<file path="config.mk">
export PLATFORM = ihp-sg13g2
export DESIGN_NAME = mult_arbiter_flat
export DESIGN_NICKNAME = d
export VERILOG_FILES = /design/src/rtl/mult_arbiter_if.sv /design/src/rtl/mult_arbiter.sv /design/src/flat_wrapper.sv
export SDC_FILE = /design/constraint.sdc
export NUM_CORES = 1
export LEC_CHECK = 0
export BUFFER_PORTS_ARGS = -buffer_cell sg13g2_buf_2
export CAP_MARGIN = 30
export CORE_ASPECT_RATIO = 1.4
export CORE_MARGIN = 18
export CORE_UTILIZATION = 48
export CTS_CLUSTER_SIZE = 4
export DETAILED_ROUTE_END_ITERATION = 10
export PLACE_DENSITY = 0.74
export SLEW_MARGIN = 20
export SYNTH_ARGS = -nofsm -noshare
export SYNTH_HDL_FRONTEND = slang
export SYNTH_SLANG_ARGS = --single-unit
</file>
<file path="constraint.sdc">
create_clock -name clk -period 1.5 [get_ports clk]
set_input_delay 0.15 -clock clk [delete_from_list [all_inputs] [get_ports clk]]
set_output_delay 0.15 -clock clk [all_outputs]
set_load 0.02 [all_outputs]
</file>
<file path="src/rtl/mult_arbiter_if.sv">
// Bundle between mult_arbiter, its two requesters and the shared multiplier engine.
// slave = arbiter side, master = requesters plus engine.
interface mult_arbiter_if #(
  parameter int unsigned IN_W = 8
);
  logic [1:0]        req;
  logic [IN_W-1:0]   a0;
  logic [IN_W-1:0]   b0;
  logic [IN_W-1:0]   a1;
  logic [IN_W-1:0]   b1;
  logic [1:0]        ack;
  logic [2*IN_W-1:0] result;
  logic              err;
  logic              busy;
  logic              mul_start;
  logic [IN_W-1:0]   mul_multiplier;
  logic [IN_W-1:0]   mul_multiplicand;
  logic [2*IN_W-1:0] mul_product;
  logic              mul_done;

  modport slave (
    input  req, a0, b0, a1, b1, mul_product, mul_done,
    output ack, result, err, busy, mul_start, mul_multiplier, mul_multiplicand
  );

  modport master (
    output req, a0, b0, a1, b1, mul_product, mul_done,
    input  ack, result, err, busy, mul_start, mul_multiplier, mul_multiplicand
  );
endinterface

</file>
<file path="src/rtl/mult_arbiter.sv">
// Round-robin arbiter sharing one unsigned shift-add multiplier between two signed requesters.
// Optional MULT_ARB_ZERO_BYPASS_EN answers zero-operand requests without starting the engine.
module mult_arbiter #(
  parameter int unsigned IN_W    = 8,
  parameter int unsigned TIMEOUT = 64,
  parameter int unsigned TMR_W   = 8
) (
  input logic           clk,
  input logic           rst,
  mult_arbiter_if.slave bus
);

  typedef enum logic [1:0] {StIdle, StIssue, StResp, StDrain} state_e;

  state_e            state_q, state_d;
  logic              last_grant_q, last_grant_d;
  logic              grant_q, grant_d;
  logic              neg_q, neg_d;
  logic [IN_W-1:0]   mplier_q, mplier_d;
  logic [IN_W-1:0]   mcand_q, mcand_d;
  logic [TMR_W-1:0]  timer_q, timer_d;
  logic [2*IN_W-1:0] result_q, result_d;
  logic              err_q, err_d;
`ifdef MULT_ARB_ZERO_BYPASS_EN
  logic              bypass_q, bypass_d;
`endif

  logic              grant_valid;
  logic              grant_sel;
  logic [IN_W-1:0]   sel_a;
  logic [IN_W-1:0]   sel_b;
  logic [2*IN_W-1:0] signed_product;

  // Two's complement negate; the most negative input maps to 2^(IN_W-1), valid as unsigned.
  function automatic logic [IN_W-1:0] mag(input logic [IN_W-1:0] x);
    return x[IN_W-1] ? (~x + {{(IN_W-1){1'b0}}, 1'b1}) : x;
  endfunction

  always_comb begin
    grant_valid = |bus.req;
    unique case (bus.req)
      2'b01:   grant_sel = 1'b0;
      2'b10:   grant_sel = 1'b1;
      2'b11:   grant_sel = ~last_grant_q;
      default: grant_sel = 1'b0;
    endcase
    sel_a = grant_sel ? bus.a1 : bus.a0;
    sel_b = grant_sel ? bus.b1 : bus.b0;
  end

  // Negating a zero product wraps back to zero, so no separate zero check is needed.
  assign signed_product = neg_q ? (~bus.mul_product + {{(2*IN_W-1){1'b0}}, 1'b1})
                                : bus.mul_product;

  always_comb begin
    state_d      = state_q;
    last_grant_d = last_grant_q;
    grant_d      = grant_q;
    neg_d        = neg_q;
    mplier_d     = mplier_q;
    mcand_d      = mcand_q;
    timer_d      = timer_q;
    result_d     = result_q;
    err_d        = err_q;
`ifdef MULT_ARB_ZERO_BYPASS_EN
    bypass_d     = bypass_q;
`endif

    unique case (state_q)
      StIdle: begin
        if (grant_valid) begin
          grant_d      = grant_sel;
          last_grant_d = grant_sel;
          mplier_d     = mag(sel_a);
          mcand_d      = mag(sel_b);
          neg_d        = sel_a[IN_W-1] ^ sel_b[IN_W-1];
          timer_d      = '0;
          state_d      = StIssue;
`ifdef MULT_ARB_ZERO_BYPASS_EN
          bypass_d     = 1'b0;
          if ((sel_a == '0) || (sel_b == '0)) begin
            result_d = '0;
            err_d    = 1'b0;
            bypass_d = 1'b1;
            state_d  = StResp;
          end
`endif
        end
      end
      StIssue: begin
        if (bus.mul_done) begin
          result_d = signed_product;
          err_d    = 1'b0;
          state_d  = StResp;
        end else if (timer_q == TMR_W'(TIMEOUT - 1)) begin
          result_d = '0;
          err_d    = 1'b1;
          state_d  = StResp;
        end else begin
          timer_d = timer_q + TMR_W'(1);
        end
      end
      StResp: begin
        state_d = StDrain;
`ifdef MULT_ARB_ZERO_BYPASS_EN
        if (bypass_q) state_d = StIdle;
`endif
      end
      StDrain: begin
        // Wait for the engine to return to idle before any new start.
        if (!bus.mul_done) state_d = StIdle;
      end
      default: state_d = StIdle;
    endcase
  end

  always_ff @(posedge clk or negedge rst) begin
    if (!rst) begin
      state_q      <= StIdle;
      last_grant_q <= 1'b1;
      grant_q      <= 1'b0;
      neg_q        <= 1'b0;
      mplier_q     <= '0;
      mcand_q      <= '0;
      timer_q      <= '0;
      result_q     <= '0;
      err_q        <= 1'b0;
`ifdef MULT_ARB_ZERO_BYPASS_EN
      bypass_q     <= 1'b0;
`endif
    end else begin
      state_q      <= state_d;
      last_grant_q <= last_grant_d;
      grant_q      <= grant_d;
      neg_q        <= neg_d;
      mplier_q     <= mplier_d;
      mcand_q      <= mcand_d;
      timer_q      <= timer_d;
      result_q     <= result_d;
      err_q        <= err_d;
`ifdef MULT_ARB_ZERO_BYPASS_EN
      bypass_q     <= bypass_d;
`endif
    end
  end

  assign bus.ack              = (state_q == StResp) ? (grant_q ? 2'b10 : 2'b01) : 2'b00;
  assign bus.result           = result_q;
  assign bus.err              = err_q;
  assign bus.busy             = (state_q != StIdle);
  assign bus.mul_start        = (state_q == StIssue);
  assign bus.mul_multiplier   = mplier_q;
  assign bus.mul_multiplicand = mcand_q;

endmodule

</file>
<file path="src/flat_wrapper.sv">
// flat-port wrapper written by rule: the top's interface ports become plain ports
module mult_arbiter_flat 
#(
  parameter int unsigned IN_W    = 8,
  parameter int unsigned TIMEOUT = 64,
  parameter int unsigned TMR_W   = 8
)
  (clk, rst, bus_req, bus_a0, bus_b0, bus_a1, bus_b1, bus_mul_product, bus_mul_done, bus_ack, bus_result, bus_err, bus_busy, bus_mul_start, bus_mul_multiplier, bus_mul_multiplicand);
  mult_arbiter_if #(.IN_W(IN_W)) bus_i ();
  input logic clk;
  input logic rst;
  input wire logic [$bits(bus_i.req)-1:0] bus_req;
  input wire logic [$bits(bus_i.a0)-1:0] bus_a0;
  input wire logic [$bits(bus_i.b0)-1:0] bus_b0;
  input wire logic [$bits(bus_i.a1)-1:0] bus_a1;
  input wire logic [$bits(bus_i.b1)-1:0] bus_b1;
  input wire logic [$bits(bus_i.mul_product)-1:0] bus_mul_product;
  input wire logic [$bits(bus_i.mul_done)-1:0] bus_mul_done;
  output wire logic [$bits(bus_i.ack)-1:0] bus_ack;
  output wire logic [$bits(bus_i.result)-1:0] bus_result;
  output wire logic [$bits(bus_i.err)-1:0] bus_err;
  output wire logic [$bits(bus_i.busy)-1:0] bus_busy;
  output wire logic [$bits(bus_i.mul_start)-1:0] bus_mul_start;
  output wire logic [$bits(bus_i.mul_multiplier)-1:0] bus_mul_multiplier;
  output wire logic [$bits(bus_i.mul_multiplicand)-1:0] bus_mul_multiplicand;
  assign bus_i.req = bus_req;
  assign bus_i.a0 = bus_a0;
  assign bus_i.b0 = bus_b0;
  assign bus_i.a1 = bus_a1;
  assign bus_i.b1 = bus_b1;
  assign bus_i.mul_product = bus_mul_product;
  assign bus_i.mul_done = bus_mul_done;
  assign bus_ack = bus_i.ack;
  assign bus_result = bus_i.result;
  assign bus_err = bus_i.err;
  assign bus_busy = bus_i.busy;
  assign bus_mul_start = bus_i.mul_start;
  assign bus_mul_multiplier = bus_i.mul_multiplier;
  assign bus_mul_multiplicand = bus_i.mul_multiplicand;
  mult_arbiter #(.IN_W(IN_W), .TIMEOUT(TIMEOUT), .TMR_W(TMR_W)) u_core (.clk(clk), .rst(rst), .bus(bus_i));
endmodule
</file>
# Yosys cells after proc, flatten, opt, wreduce, memory -nomap -nowiden
# Cells that the tools add are included.
[op_classes] n_addsub=4 mul=0 div_mod_pow=0 order_cmp=0 eq_ne=11 shifts=0 mux=21 bitwise_logic=5 reduce_logical=9
[ops] operator="2-to-1 mux 8 bit" count=7
[ops] operator="2-to-1 mux 16 bit" count=3
[ops] operator="adder 8 x 1 -> 8 bit, second input constant" count=3
[ops] operator="adder 16 x 1 -> 16 bit, second input constant" count=1
[ops] operator="inverter 16 bit" count=1
[ops] operator="inverter 8 bit" count=2
[ops] operator="one-hot mux 8 bit (2 select lines)" count=1
[ops] operator="2-to-1 mux 2 bit" count=6
[ops] operator="== test 2 bit, second input constant" count=4
[ops] operator="== test 8 x 6 -> 1 bit, second input constant" count=1
[ops] operator="one-hot mux 2 bit (4 select lines)" count=1
[ops] operator="inequality test 2 bit, second input constant" count=3
[ops] operator="nonzero test 2 bit" count=3
[ops] operator="AND reduction 2 bit" count=2
[ops] operator="AND reduction 4 bit" count=1
[ops] operator="inequality test 3 x 2 -> 1 bit, second input constant" count=1
[ops] operator="AND reduction 3 bit" count=1
[ops] operator="== test 2 x 1 -> 1 bit, second input constant" count=1
[ops] operator="zero test 2 bit" count=1
[ops] operator="2-to-1 mux 1 bit" count=2
[ops] operator="inequality test 2 x 1 -> 1 bit, second input constant" count=1
[ops] operator="one-hot mux 1 bit (2 select lines)" count=1
[ops] operator="OR reduction 2 bit" count=1
[ops] operator="inverter 1 bit" count=1
[ops] operator="bitwise XOR 1 bit" count=1
[word_totals] regBits=46 latchBits=0 ram_bits=0 rom_bits=0 in_bits=53 word_cells=59 mem_count=0

# Longest topological paths before layout
# Gate-level depths: netlist of run 1.
[depth] ltp_word=6 ltp_mapped=8 ltp_nobuf=7

# Worst setup path before layout of run 1
# Ideal clock, no wire load.
[synth_path] path_kind="reg-to-reg" start="register u_core.timer_q[2]" end="register u_core.result_q[10] (netlist: u_core.bus.result[10])" setup_ns=0.126 t_arrival_ns=1.099 slack_ns=0.275 stages_incl_launch_ff=8 n_path_buf=2 period_less_slack_ns=1.225 path_cell_list="dfrbpq_1 nand4_1 nor4_2 o21ai_1 buf_4 buf_16 nand2_2 o21ai_1"
[synth_between] elab_chain_cells=3
[synth_rtl] element="start: declaration" line="mult_arbiter.sv:21" text="logic [TMR_W-1:0] timer_q, timer_d;"
[synth_rtl] element="start signal: assignment" line="mult_arbiter.sv:138" text="timer_q <= timer_d;"
[synth_rtl] element="== test 8 x 6 -> 1 bit" line="mult_arbiter.sv:95" text="end else if (timer_q == TMR_W'(TIMEOUT - 1)) begin"
[synth_rtl] element="nonzero test 2 bit (no line)"
[synth_rtl] element="AND reduction 2 bit (no line)"
[synth_rtl] element="end signal: assignment" line="mult_arbiter.sv:139" text="result_q <= result_d;"
[synth_rtl] element="end: declaration" line="mult_arbiter.sv:22" text="logic [2*IN_W-1:0] result_q, result_d;"
# Every way passes these cells.
# A chain may end at the register's enable or synchronous reset.

# Worst setup path in the final report of run 1
[layout_path] start="register u_core.timer_q[1]" end="register u_core.timer_q[1]"
[layout_between] elab_chain_cells=4 word_cells_on_any_way=7
[layout_rtl] element="adder 8 x 1 -> 8 bit" line="mult_arbiter.sv:100" text="timer_d = timer_q + TMR_W'(1);"
[layout_rtl] element="2-to-1 mux 8 bit" line="mult_arbiter.sv:95"
[layout_rtl] element="2-to-1 mux 8 bit" line="mult_arbiter.sv:91" text="if (bus.mul_done) begin"
[layout_rtl] element="one-hot mux 8 bit (2 select lines)" line="mult_arbiter.sv:69" text="unique case (state_q)"
# Several ways; a longest one is shown, not always the timed one. The select of a mux whose other input is x is not followed.

==> results.sh, run 1 <==
export IMPL_cts_root_buf="buf_4"
export IMPL_cpMaxStageDelayCell="dfrbpq_1"
export IMPL_clkTransAtPathRegs_ns=0.04
export IMPL_viasPerCell=6.009
export IMPL_routabilityCongestion=0.5704
export IMPL_cts_sinks=46
export IMPL_via_count=2758
export IMPL_area_growth_pct=20.89
export IMPL_final_cell_area_sq_um=6247
export IMPL_ys_seq_area_share_pct=43.61
export IMPL_gr_total_overflow=0
export IMPL_taps=0
export IMPL_max_cap_viol_count=0
export IMPL_synth_warnings=1
export IMPL_skew_ns=0.004274
export IMPL_postLayoutSetupSlackWorst_ns=0.2420
export IMPL_cts_resized=0
export IMPL_outcome="complete, no violations"
export IMPL_drv_fanout=0
export IMPL_crit_path_cell_trace="nand4_1 > nor4_2 > buf_1 > buf_1 > o21ai_1 > o21ai_1 > a21o_1"
export IMPL_diodes=0
export IMPL_fin_crit_ns=1.258
export IMPL_clkLatencyLatePin_ns=0.23
export IMPL_drive_above_1_share_pct=24.18
export IMPL_fillers=582
export IMPL_synth_nets=388
export IMPL_finalCritPeriodShare_pct=83.87
export IMPL_syn_area_sq_um=5167
export IMPL_grt_pass1_wl_microns=17890
export IMPL_metal3_usage_pct=11.74
export IMPL_rsz0062_at_grt="no"
export IMPL_tightest_slew_ns=0.3708
export IMPL_slew_headroom_pct=85.21
export IMPL_synth_top_area_cell="dfrbpq_1"
export IMPL_wl_per_cell_microns=24.38
export IMPL_fmax_mhz=794.9
export IMPL_fp_dieW_microns=123.7
export IMPL_slew_viol_final=0
export IMPL_powerDensity_nw_per_um2=743.9
export IMPL_grt_pass1_vias=2831
export IMPL_p_switching_mw=1.439
export IMPL_cp_end_kind="flip-flop"
export IMPL_peakVddDrop_mv=7.072
export IMPL_core_sq_um=10570
export IMPL_nets=512
export IMPL_port_buffers=89
export IMPL_drt_iter0_markers=199
export IMPL_num_io_pins=90
export IMPL_clockBufferDepth=2
export IMPL_crit_family="simple AND/OR/NAND/NOR gates"
export IMPL_ctsHoldBuffers=0
export IMPL_internal_power_mw=3.208
export IMPL_die_area_sq_um=19640
export IMPL_ys_types=28
export IMPL_final_core_util_pct=59.12
export IMPL_seqCellArea_sq_um=2253
export IMPL_clockPowerShare_pct=10.3
export IMPL_drc=0
export IMPL_combPwrFrac_pct=36.3
export IMPL_ys_ff_latch=46
export IMPL_syn_inst=335
export IMPL_antenna_left=0
export IMPL_drt_pass1_iter_count=4
export IMPL_cts_tree="done"
export IMPL_seqPwrFrac_pct=53.4
export IMPL_wirelength_microns=11190
export IMPL_worstHoldPathType="in -> reg"
export IMPL_rows=32
export IMPL_syn_area_per_cell_sq_um=15.43
export IMPL_place_ws_ns=0.2297
export IMPL_ff2ff_setup_slack_ns=0.24
export IMPL_worstPathRequired_ns=1.62
export IMPL_grt_antenna_before_repair=0
export IMPL_die_h_microns=158.8
export IMPL_crit_fanout=6
export IMPL_placed_cell_area_sq_um=6105
export IMPL_whs_ns=0.1337
export IMPL_grt_busiest_layer="Metal2"
export IMPL_critPathBufInv=2
export IMPL_yosys_area_top_type_share_pct=43.61
export IMPL_arrival_ns=1.37
export IMPL_cpPeakStageDelay_ns=0.22
export IMPL_synth_area_leaders="dfrbpq_1 (44%), o21ai_1 (10%), mux2_1 (6.0%)"
export IMPL_cts_setup_buffers=0
export IMPL_grt_usage_pct=8.024
export IMPL_swShare_pct=30.96
export IMPL_numCtsBuffers=9
export IMPL_grtUsagemetal2_pct=21.00
export IMPL_leakage_nw=304.4
export IMPL_dpl_hpwl_microns=9441
export IMPL_finalHoldViolations=0
export IMPL_initial_core_util_pct=48.90
export IMPL_multiInputGateArea_sq_um=2680
export IMPL_grt_max_degree=9
export IMPL_h_tree_depth=3
export IMPL_startpoint_type="flip-flop"
export IMPL_setup_viol=0
export IMPL_fin_tns_setup_ns=0
export IMPL_worstSetupPathType="reg -> reg"
export IMPL_metal4_usage_pct=0.5650
logic make-up after synthesis:
| family | after synthesis | synth area share [%] |
|---|---|---|
| xor+xnor | 28 | 7.866 |
| simple gates | 131 | 22.65 |
| compound gates | 83 | 15.37 |
| flops | 46 | 43.61 |
| buf+inv | 30 | 4.530 |
| mux | 17 | 5.970 |
final timing paths:
kind	startpoint	to	cells past startpoint
worst min register to register	u_core.bus.result[1]	u_core.bus.result[1]	2
max in group asynchronous	rst	u_core.bus.mul_multiplier[7]	3
worst max-delay path	u_core.timer_q[1]	u_core.timer_q[1]	7
min in group asynchronous	rst	u_core.bus.result[0]	1
worst min-delay path	bus_mul_product[12]	u_core.bus.result[12]	3
worst max register to register	u_core.timer_q[1]	u_core.timer_q[1]	7
synth_stat cells:
cell type and count:
nand2b_1 5, buf_1 12, nand2_2 10, xnor2_1 14, nand2_1 41, and2_1 2, nor4_1 6, xor2_1 14
nand3_1 16, or4_1 4, nor2b_1 5, or3_2 1, a22oi_1 13, o21ai_1 58, a21o_1 2, or3_1 3
nand4_1 3, a21oi_1 8, inv_1 16, mux2_1 17, a221oi_1 2, nor3_1 12, or2_1 6, dfrbpq_1 46
buf_16 1, buf_4 1, nor2_1 16, nor4_2 1
layer usage:
| metal | vias up | wire [microns] | share of wire (%) |
|---|---|---|---|
| Metal5 | - | 0 | 0 |
| Metal4 | 0 | 432 | 3.9 |
| Metal3 | 72 | 4789 | 43 |
| Metal2 | 1228 | 5967 | 53 |
| Metal1 | 1458 | - | - |
final cells by class:
class | instances | share of cell area [%]
Clock buffer | 9 | 2.091
Clock inverter | 2 | 0.1743
Inverter | 16 | 1.394
Multi-Input combinational cell | 259 | 42.90
Sequential cell | 46 | 36.07
Timing Repair Buffer | 127 | 17.37
worst min-delay path, delay by kind of cell:
family | cells | cell delay [ns]
compound gates | 2 | 0.12
buf+inv | 1 | 0.07
cell usage in the layout (no fill, tap or decap), types with 6 or more instances in the layout:
cell type  synthesis  final
a21oi_1            8      8
a22oi_1           13     13
buf_1             12     37
buf_2              0     90
buf_4              1      9
dfrbpq_1          46     46
inv_1             16     18
mux2_1            17     17
nand2_1           41     41
nand2_2           10     10
nand3_1           16     16
nor2_1            16     16
nor3_1            12     12
nor4_1             6      6
o21ai_1           58     58
or2_1              6      6
xnor2_1           14     14
xor2_1            14     14
sequential cells by signal, summed over array words and instances (netlist names):
register	count
u_core.timer_q	8
u_core.bus.result	16
u_core.last_grant_q	1
u_core.neg_q	1
u_core.bus.err	1
u_core.bus.mul_multiplier	8
u_core.grant_q	1
u_core.bus.mul_multiplicand	8
u_core.state_q	2
power by group through the flow:
stage / Clock (mW) / Combinational (mW) / Sequential [mW]
finish: 0.481 / 1.69 / 2.48
global route: 0.551 / 1.88 / 2.52
floorplan: 0 / 0.890 / 2.67
CTS: 0.505 / 1.70 / 2.48
global placement: 0 / 1.66 / 2.50
detailed placement: 0 / 1.70 / 2.50
through the flow:
| step | power, mW | instances |
|---|---|---|
| final | 4.647 | 459 |
| after global routing | 4.946 | 459 |
| after CTS | 4.691 | 459 |
| after detailed placement | 4.202 | 448 |
| after global placement | 4.160 | 448 |
| after floorplan | 3.561 | 335 |
Note: power is estimated with default switching activity, not from simulation.
==> run 2, diff against run 1 <==
--- a/config.mk
+++ b/config.mk
@@ -12,7 +12,7 @@
 export CORE_UTILIZATION = 48
 export CTS_CLUSTER_SIZE = 4
 export DETAILED_ROUTE_END_ITERATION = 10
-export PLACE_DENSITY = 0.74
+export PLACE_DENSITY = 0.77
 export SLEW_MARGIN = 20
 export SYNTH_ARGS = -nofsm -noshare
 export SYNTH_HDL_FRONTEND = slang
==> constraint.sdc (replaced) <==
create_clock -name clk -period 1.1 [get_ports clk]
set_input_delay 0.11 -clock clk [delete_from_list [all_inputs] [get_ports clk]]
set_output_delay 0.11 -clock clk [all_outputs]
set_load 0.02 [all_outputs]
==> results.sh, run 2 (synthesized netlist as in run 1, its figures left out) <==
export IMPL_outcome="complete, but fails checks"
export IMPL_violations="setup timing"
export IMPL_drc=0
export IMPL_grt_usage_pct=8.218
export IMPL_h_tree_depth=3
export IMPL_antenna_left=0
export IMPL_taps=0
export IMPL_drv_fanout=0
export IMPL_area_growth_pct=28.83
export IMPL_wl_per_cell_microns=24.12
export IMPL_startpoint_type="flip-flop"
export IMPL_worstPathRequired_ns=1.20
export IMPL_diodes=0
export IMPL_leakage_nw=285.0
export IMPL_setup_viol=1
export IMPL_worstHoldPathType="in -> reg"
export IMPL_fmax_mhz=893.0
export IMPL_crit_top_cell="o21ai_1"
export IMPL_rsz0062_at_grt="yes"
export IMPL_drive_above_1_share_pct=28.92
export IMPL_final_cell_mix="buf_2 (98), o21ai_1 (58), buf_1 (53)"
export IMPL_drt_pass1_iter_count=4
export IMPL_fin_tns_setup_ns=-0.01977
export IMPL_clkTransAtPathRegs_ns=0.05
export IMPL_clkLatencyLatePin_ns=0.23
export IMPL_grt_pass1_vias=2922
export IMPL_dpl_cell_count=466
export IMPL_largest_reg_flops=16
export IMPL_slew_viol_final=0
export IMPL_tightest_slew_ns=0.3119
export IMPL_crit_family="simple AND/OR/NAND/NOR gates"
export IMPL_cp_end_kind="flip-flop"
export IMPL_grt_pass1_wl_microns=18430
export IMPL_cts_tree="done"
export IMPL_place_ws_ns=-0.04026
export IMPL_core_sq_um=10570
export IMPL_port_buffers=89
export IMPL_numCtsBuffers=9
export IMPL_final_cells=491
export IMPL_ctsHoldBuffers=0
export IMPL_dpl_hpwl_microns=9748
export IMPL_layout_commonest_cell="buf_2"
export IMPL_crit_fanout=7
export IMPL_grt_antenna_before_repair=0
export IMPL_finalHoldViolations=0
export IMPL_die_area_sq_um=19640
export IMPL_rows=32
export IMPL_finalCritPeriodShare_pct=101.8
export IMPL_arrival_ns=1.22
export IMPL_die_h_microns=158.8
export IMPL_grt_max_degree=9
export IMPL_routabilityCongestion=0.5562
export IMPL_cts_sinks=46
export IMPL_nets=539
export IMPL_clockBufferDepth=2
export IMPL_fillers=553
export IMPL_wirelength_microns=11850
export IMPL_fin_crit_ns=1.120
export IMPL_cpMaxStageDelayCell="nor4_2"
export IMPL_worstSetupPathType="reg -> reg"
export IMPL_crit_path_cell_trace="nand4_1 > nor4_2 > buf_4 > o21ai_1 > buf_2 > o21ai_1"
export IMPL_peakVddDrop_mv=6.585
export IMPL_critPathBufInv=2
export IMPL_via_count=2925
export IMPL_cpPeakStageDelay_ns=0.20
export IMPL_postLayoutSetupSlackWorst_ns=-0.01977
export IMPL_num_io_pins=90
export IMPL_initial_core_util_pct=48.90
export IMPL_drt_iter0_markers=187
export IMPL_viasPerCell=5.957
export IMPL_slew_headroom_pct=87.56
export IMPL_gr_total_overflow=0
export IMPL_max_cap_viol_count=0
export IMPL_skew_ns=0.007858
export IMPL_cts_root_buf="buf_4"
export IMPL_fp_dieW_microns=123.7
export IMPL_powerDensity_nw_per_um2=1006
## run 2: cell types whose count changed in the layout (fill, tap and decap cells not counted), moves of 3 or more
cell | previous run | this run
buf_4 | 9 | 13
buf_1 | 37 | 53
dfrbpq_1 | 46 | 43
nor2_1 | 16 | 13
nor2_2 | 0 | 3
buf_8 | 0 | 4
buf_2 | 90 | 98
dfrbpq_2 | 0 | 3
## run 2: through the flow
| step | hold WS [ns] | area [sq um] | power [mW] | utilization, % |
|---|---|---|---|---|
| after CTS | 0.06970 | 6499 | 6.641 | 61.50 |
| after global placement | 0.2703 | 6312 | 5.812 | 59.74 |
| after global routing | 0.07591 | 6657 | 7.091 | 63.00 |
| after detailed placement | 0.2751 | 6312 | 5.900 | 59.74 |
| final | 0.07806 | 6657 | 6.694 | 63.00 |
| after floorplan | 0.2070 | 5171 | 4.859 | - |
## run 2: what timing repair did
item / in CTS / in global routing
endpoints found under the hold margin: 0 / 0
pin swaps: 0 / 11
setup endpoints to repair: 7 / 38
setup buffers: 0 / 9
resized for setup: 3 / 20
## run 2: metal layers
| layer | part of all wire, % | track usage [%] | vias to the layer above | wire [microns] |
|---|---|---|---|---|
| Metal3 | 42 | 11.92 | 85 | 4950 |
| Metal4 | 3.3 | 0.04708 | 0 | 386 |
| Metal5 | 0 | 0 | - | 0 |
| Metal2 | 55 | 22.18 | 1324 | 6508 |
| Metal1 | - | - | 1516 | - |
## run 2: power by group
group          total [mW]  internal, mW  switching, mW
Sequential           3.39          3.15          0.247
Clock               0.744         0.357          0.386
Combinational        2.56          1.11           1.44
Total                6.69          4.62           2.08
## run 2: area by class of cell
type                    count  area (sq um)  area share [%]
clock buffers              14         166.9           2.507
multi-input cells         259          2743           41.21
clock inverters             2         10.89          0.1635
flip-flops and latches     46          2259           33.93
repair buffers            154          1390           20.88
inverters                  16         87.09           1.308
## run 2: worst min-delay path: stages
cell     delay (ns)
buf_2          0.06
a22oi_1        0.06
o21ai_1        0.05
## run 2: path summary, 6_finish.rpt
| path | startpoint | end | slack, ns | depth (start not counted) |
|---|---|---|---|---|
| worst max-delay path | u_core.timer_q[0] | u_core.timer_q[0] | -0.02 | 6 |
| worst max register to register | u_core.timer_q[0] | u_core.timer_q[0] | -0.02 | 6 |
| max in group asynchronous | rst | u_core.bus.mul_multiplier[1] | 0.61 | 3 |
| min in group asynchronous | rst | u_core.bus.mul_multiplicand[7] | 0.13 | 1 |
| worst min register to register | u_core.bus.result[8] | u_core.bus.result[8] | 0.29 | 2 |
| worst min-delay path | bus_mul_product[14] | u_core.bus.result[14] | 0.08 | 3 |
==> run 3, diff against run 2 <==
--- a/config.mk
+++ b/config.mk
@@ -9,10 +9,11 @@
 export CAP_MARGIN = 30
 export CORE_ASPECT_RATIO = 1.4
 export CORE_MARGIN = 18
-export CORE_UTILIZATION = 48
+export CORE_UTILIZATION = 58
 export CTS_CLUSTER_SIZE = 4
 export DETAILED_ROUTE_END_ITERATION = 10
-export PLACE_DENSITY = 0.77
+export PLACE_DENSITY = 0.87
+export SETUP_SLACK_MARGIN = 0.5
 export SLEW_MARGIN = 20
 export SYNTH_ARGS = -nofsm -noshare
 export SYNTH_HDL_FRONTEND = slang
==> constraint.sdc (replaced) <==
create_clock -name clk -period 1.4 [get_ports clk]
set_input_delay 0.14 -clock clk [delete_from_list [all_inputs] [get_ports clk]]
set_output_delay 0.14 -clock clk [all_outputs]
set_load 0.02 [all_outputs]
==> results.sh, run 3 (synthesized netlist as in run 1, its figures left out) <==
export IMPL_outcome="complete, no violations"
export IMPL_fmax_mhz=875.9
export IMPL_core_sq_um=8682
export IMPL_startpoint_type="flip-flop"
export IMPL_taps=0
export IMPL_arrival_ns=1.25
export IMPL_gr_total_overflow=0
export IMPL_tightest_slew_ns=0.2650
export IMPL_setup_viol=0
export IMPL_slew_headroom_pct=89.43
export IMPL_powerDensity_nw_per_um2=791.0
export IMPL_die_area_sq_um=17100
export IMPL_crit_family="compound AO/OA/AOI/OAI gates"
export IMPL_crit_path_cell_trace="nor2b_2 > buf_8 > o21ai_1 > a221oi_1 > xnor2_1 > o21ai_1"
export IMPL_clockBufferDepth=2
export IMPL_drc=0
export IMPL_cp_end_kind="flip-flop"
export IMPL_max_cap_viol_count=0
export IMPL_rsz0062_at_grt="yes"
export IMPL_grt_antenna_before_repair=0
export IMPL_viasPerCell=6.384
export IMPL_largest_reg_flops=16
export IMPL_layout_commonest_cell="buf_2"
export IMPL_critPathBufInv=1
export IMPL_grt_usage_pct=10.43
export IMPL_initial_core_util_pct=59.52
export IMPL_final_core_util_pct=80.88
export IMPL_slew_viol_final=0
export IMPL_worstHoldPathType="in -> async"
export IMPL_nets=556
export IMPL_fin_tns_setup_ns=0
export IMPL_cpPeakStageDelay_ns=0.23
export IMPL_fp_dieW_microns=115.8
export IMPL_numCtsBuffers=9
export IMPL_fillers=325
export IMPL_peakVddDrop_mv=5.349
export IMPL_finalCritPeriodShare_pct=81.55
export IMPL_grt_pass1_wl_microns=20020
export IMPL_skew_ns=0.008300
export IMPL_worstPathRequired_ns=1.51
export IMPL_cts_tree="done"
export IMPL_whs_ns=0.1087
export IMPL_drt_iter0_markers=283
export IMPL_routabilityCongestion=0.5571
export IMPL_cpMaxStageDelayCell="a221oi_1"
export IMPL_drive_above_1_share_pct=34.45
export IMPL_clkTransAtPathRegs_ns=0.05
export IMPL_num_io_pins=90
export IMPL_drv_fanout=0
export IMPL_power_mw=5.554
export IMPL_wl_per_cell_microns=26.24
export IMPL_crit_fanout=5
export IMPL_finalHoldViolations=0
export IMPL_rows=29
export IMPL_port_buffers=89
export IMPL_drt_pass1_iter_count=4
export IMPL_antenna_left=0
export IMPL_h_tree_depth=3
export IMPL_die_h_microns=147.7
export IMPL_cts_sinks=46
export IMPL_worstSetupPathType="reg -> reg"
export IMPL_fin_crit_ns=1.142
export IMPL_via_count=3243
export IMPL_final_cell_mix="buf_2 (98), buf_1 (61), o21ai_1 (58)"
export IMPL_wirelength_microns=13330
export IMPL_area_growth_pct=35.88
export IMPL_grt_max_degree=9
export IMPL_cts_root_buf="buf_4"
export IMPL_diodes=0
export IMPL_crit_top_cell="o21ai_1"
export IMPL_clkLatencyLatePin_ns=0.23
export IMPL_ctsHoldBuffers=0
export IMPL_grt_pass1_vias=3072
export IMPL_leakage_nw=163.2
export IMPL_dpl_hpwl_microns=9811
run 3: changes by cell type in the layout (fill, tap and decap cells not counted), moves of 4 or more:
| cell | delta |
|---|---|
| buf_1 | +8 |
| buf_8 | +8 |
| nand2_1 | -5 |
| nand2_2 | +5 |
| nor2_1 | -4 |
| nor2_2 | +4 |
run 3: through the flow:
stage	setup WS (ns)	cell area, sq um	instances
CTS	0.3249	6771	496
global route	0.1944	7022	508
finish	0.2583	7022	508
detailed placement	0.1633	6109	444
global placement	0.2249	6109	444
floorplan	0.2118	5224	335
run 3: final cells by class:
| class | count | area, sq um | share of cell area [%] |
|---|---|---|---|
| multi-input combinational | 259 | 2832 | 40.34 |
| timing repair buffer | 171 | 1651 | 23.51 |
| clock inverter | 2 | 10.89 | 0.1550 |
| clock buffer | 14 | 166.9 | 2.377 |
| inverter | 16 | 96.16 | 1.370 |
| sequential | 46 | 2264 | 32.25 |
run 3: routing by layer:
metal / routed length, microns / part of all wire [%] / GRT usage (%)
Metal5: 20 / 0.15 / 0
Metal4: 1291 / 9.7 / 1.669
Metal3: 5089 / 38 / 13.37
Metal2: 6927 / 52 / 29.30
run 3: worst paths after layout:
check / start / endpoint / slack [ns] / cells past startpoint
max: u_core.last_grant_q / u_core.bus.mul_multiplier[5] / 0.26 / 6
min reg2reg: u_core.bus.mul_multiplier[5] / u_core.bus.mul_multiplier[5] / 0.29 / 2
min in group clk: bus_mul_product[12] / u_core.bus.result[12] / 0.12 / 3
min: rst / u_core.timer_q[3] / 0.11 / 1
max reg2reg: u_core.last_grant_q / u_core.bus.mul_multiplier[5] / 0.26 / 6
max in group asynchronous: rst / u_core.bus.result[10] / 0.82 / 3
run 3: repair_timing:
item / CTS / global route
resized for setup: 42 / 25
pin swaps: 40 / 26
setup buffers: 36 / 12
endpoints found under the setup margin: 48 / 49
run 3: worst reg2reg max path: cells and delay by family (launching register included):
kind | cells | stage delay [ns]
compound gates | 3 | 0.44
flops | 1 | 0.20
xor+xnor | 1 | 0.14
simple gates | 1 | 0.13
buf+inv | 1 | 0.12
run 3: power breakdown:
part           switching [mW]  total, mW  internal, mW
clock network           0.287      0.568         0.280
registers               0.201       2.68          2.48
logic                    1.26       2.30          1.04
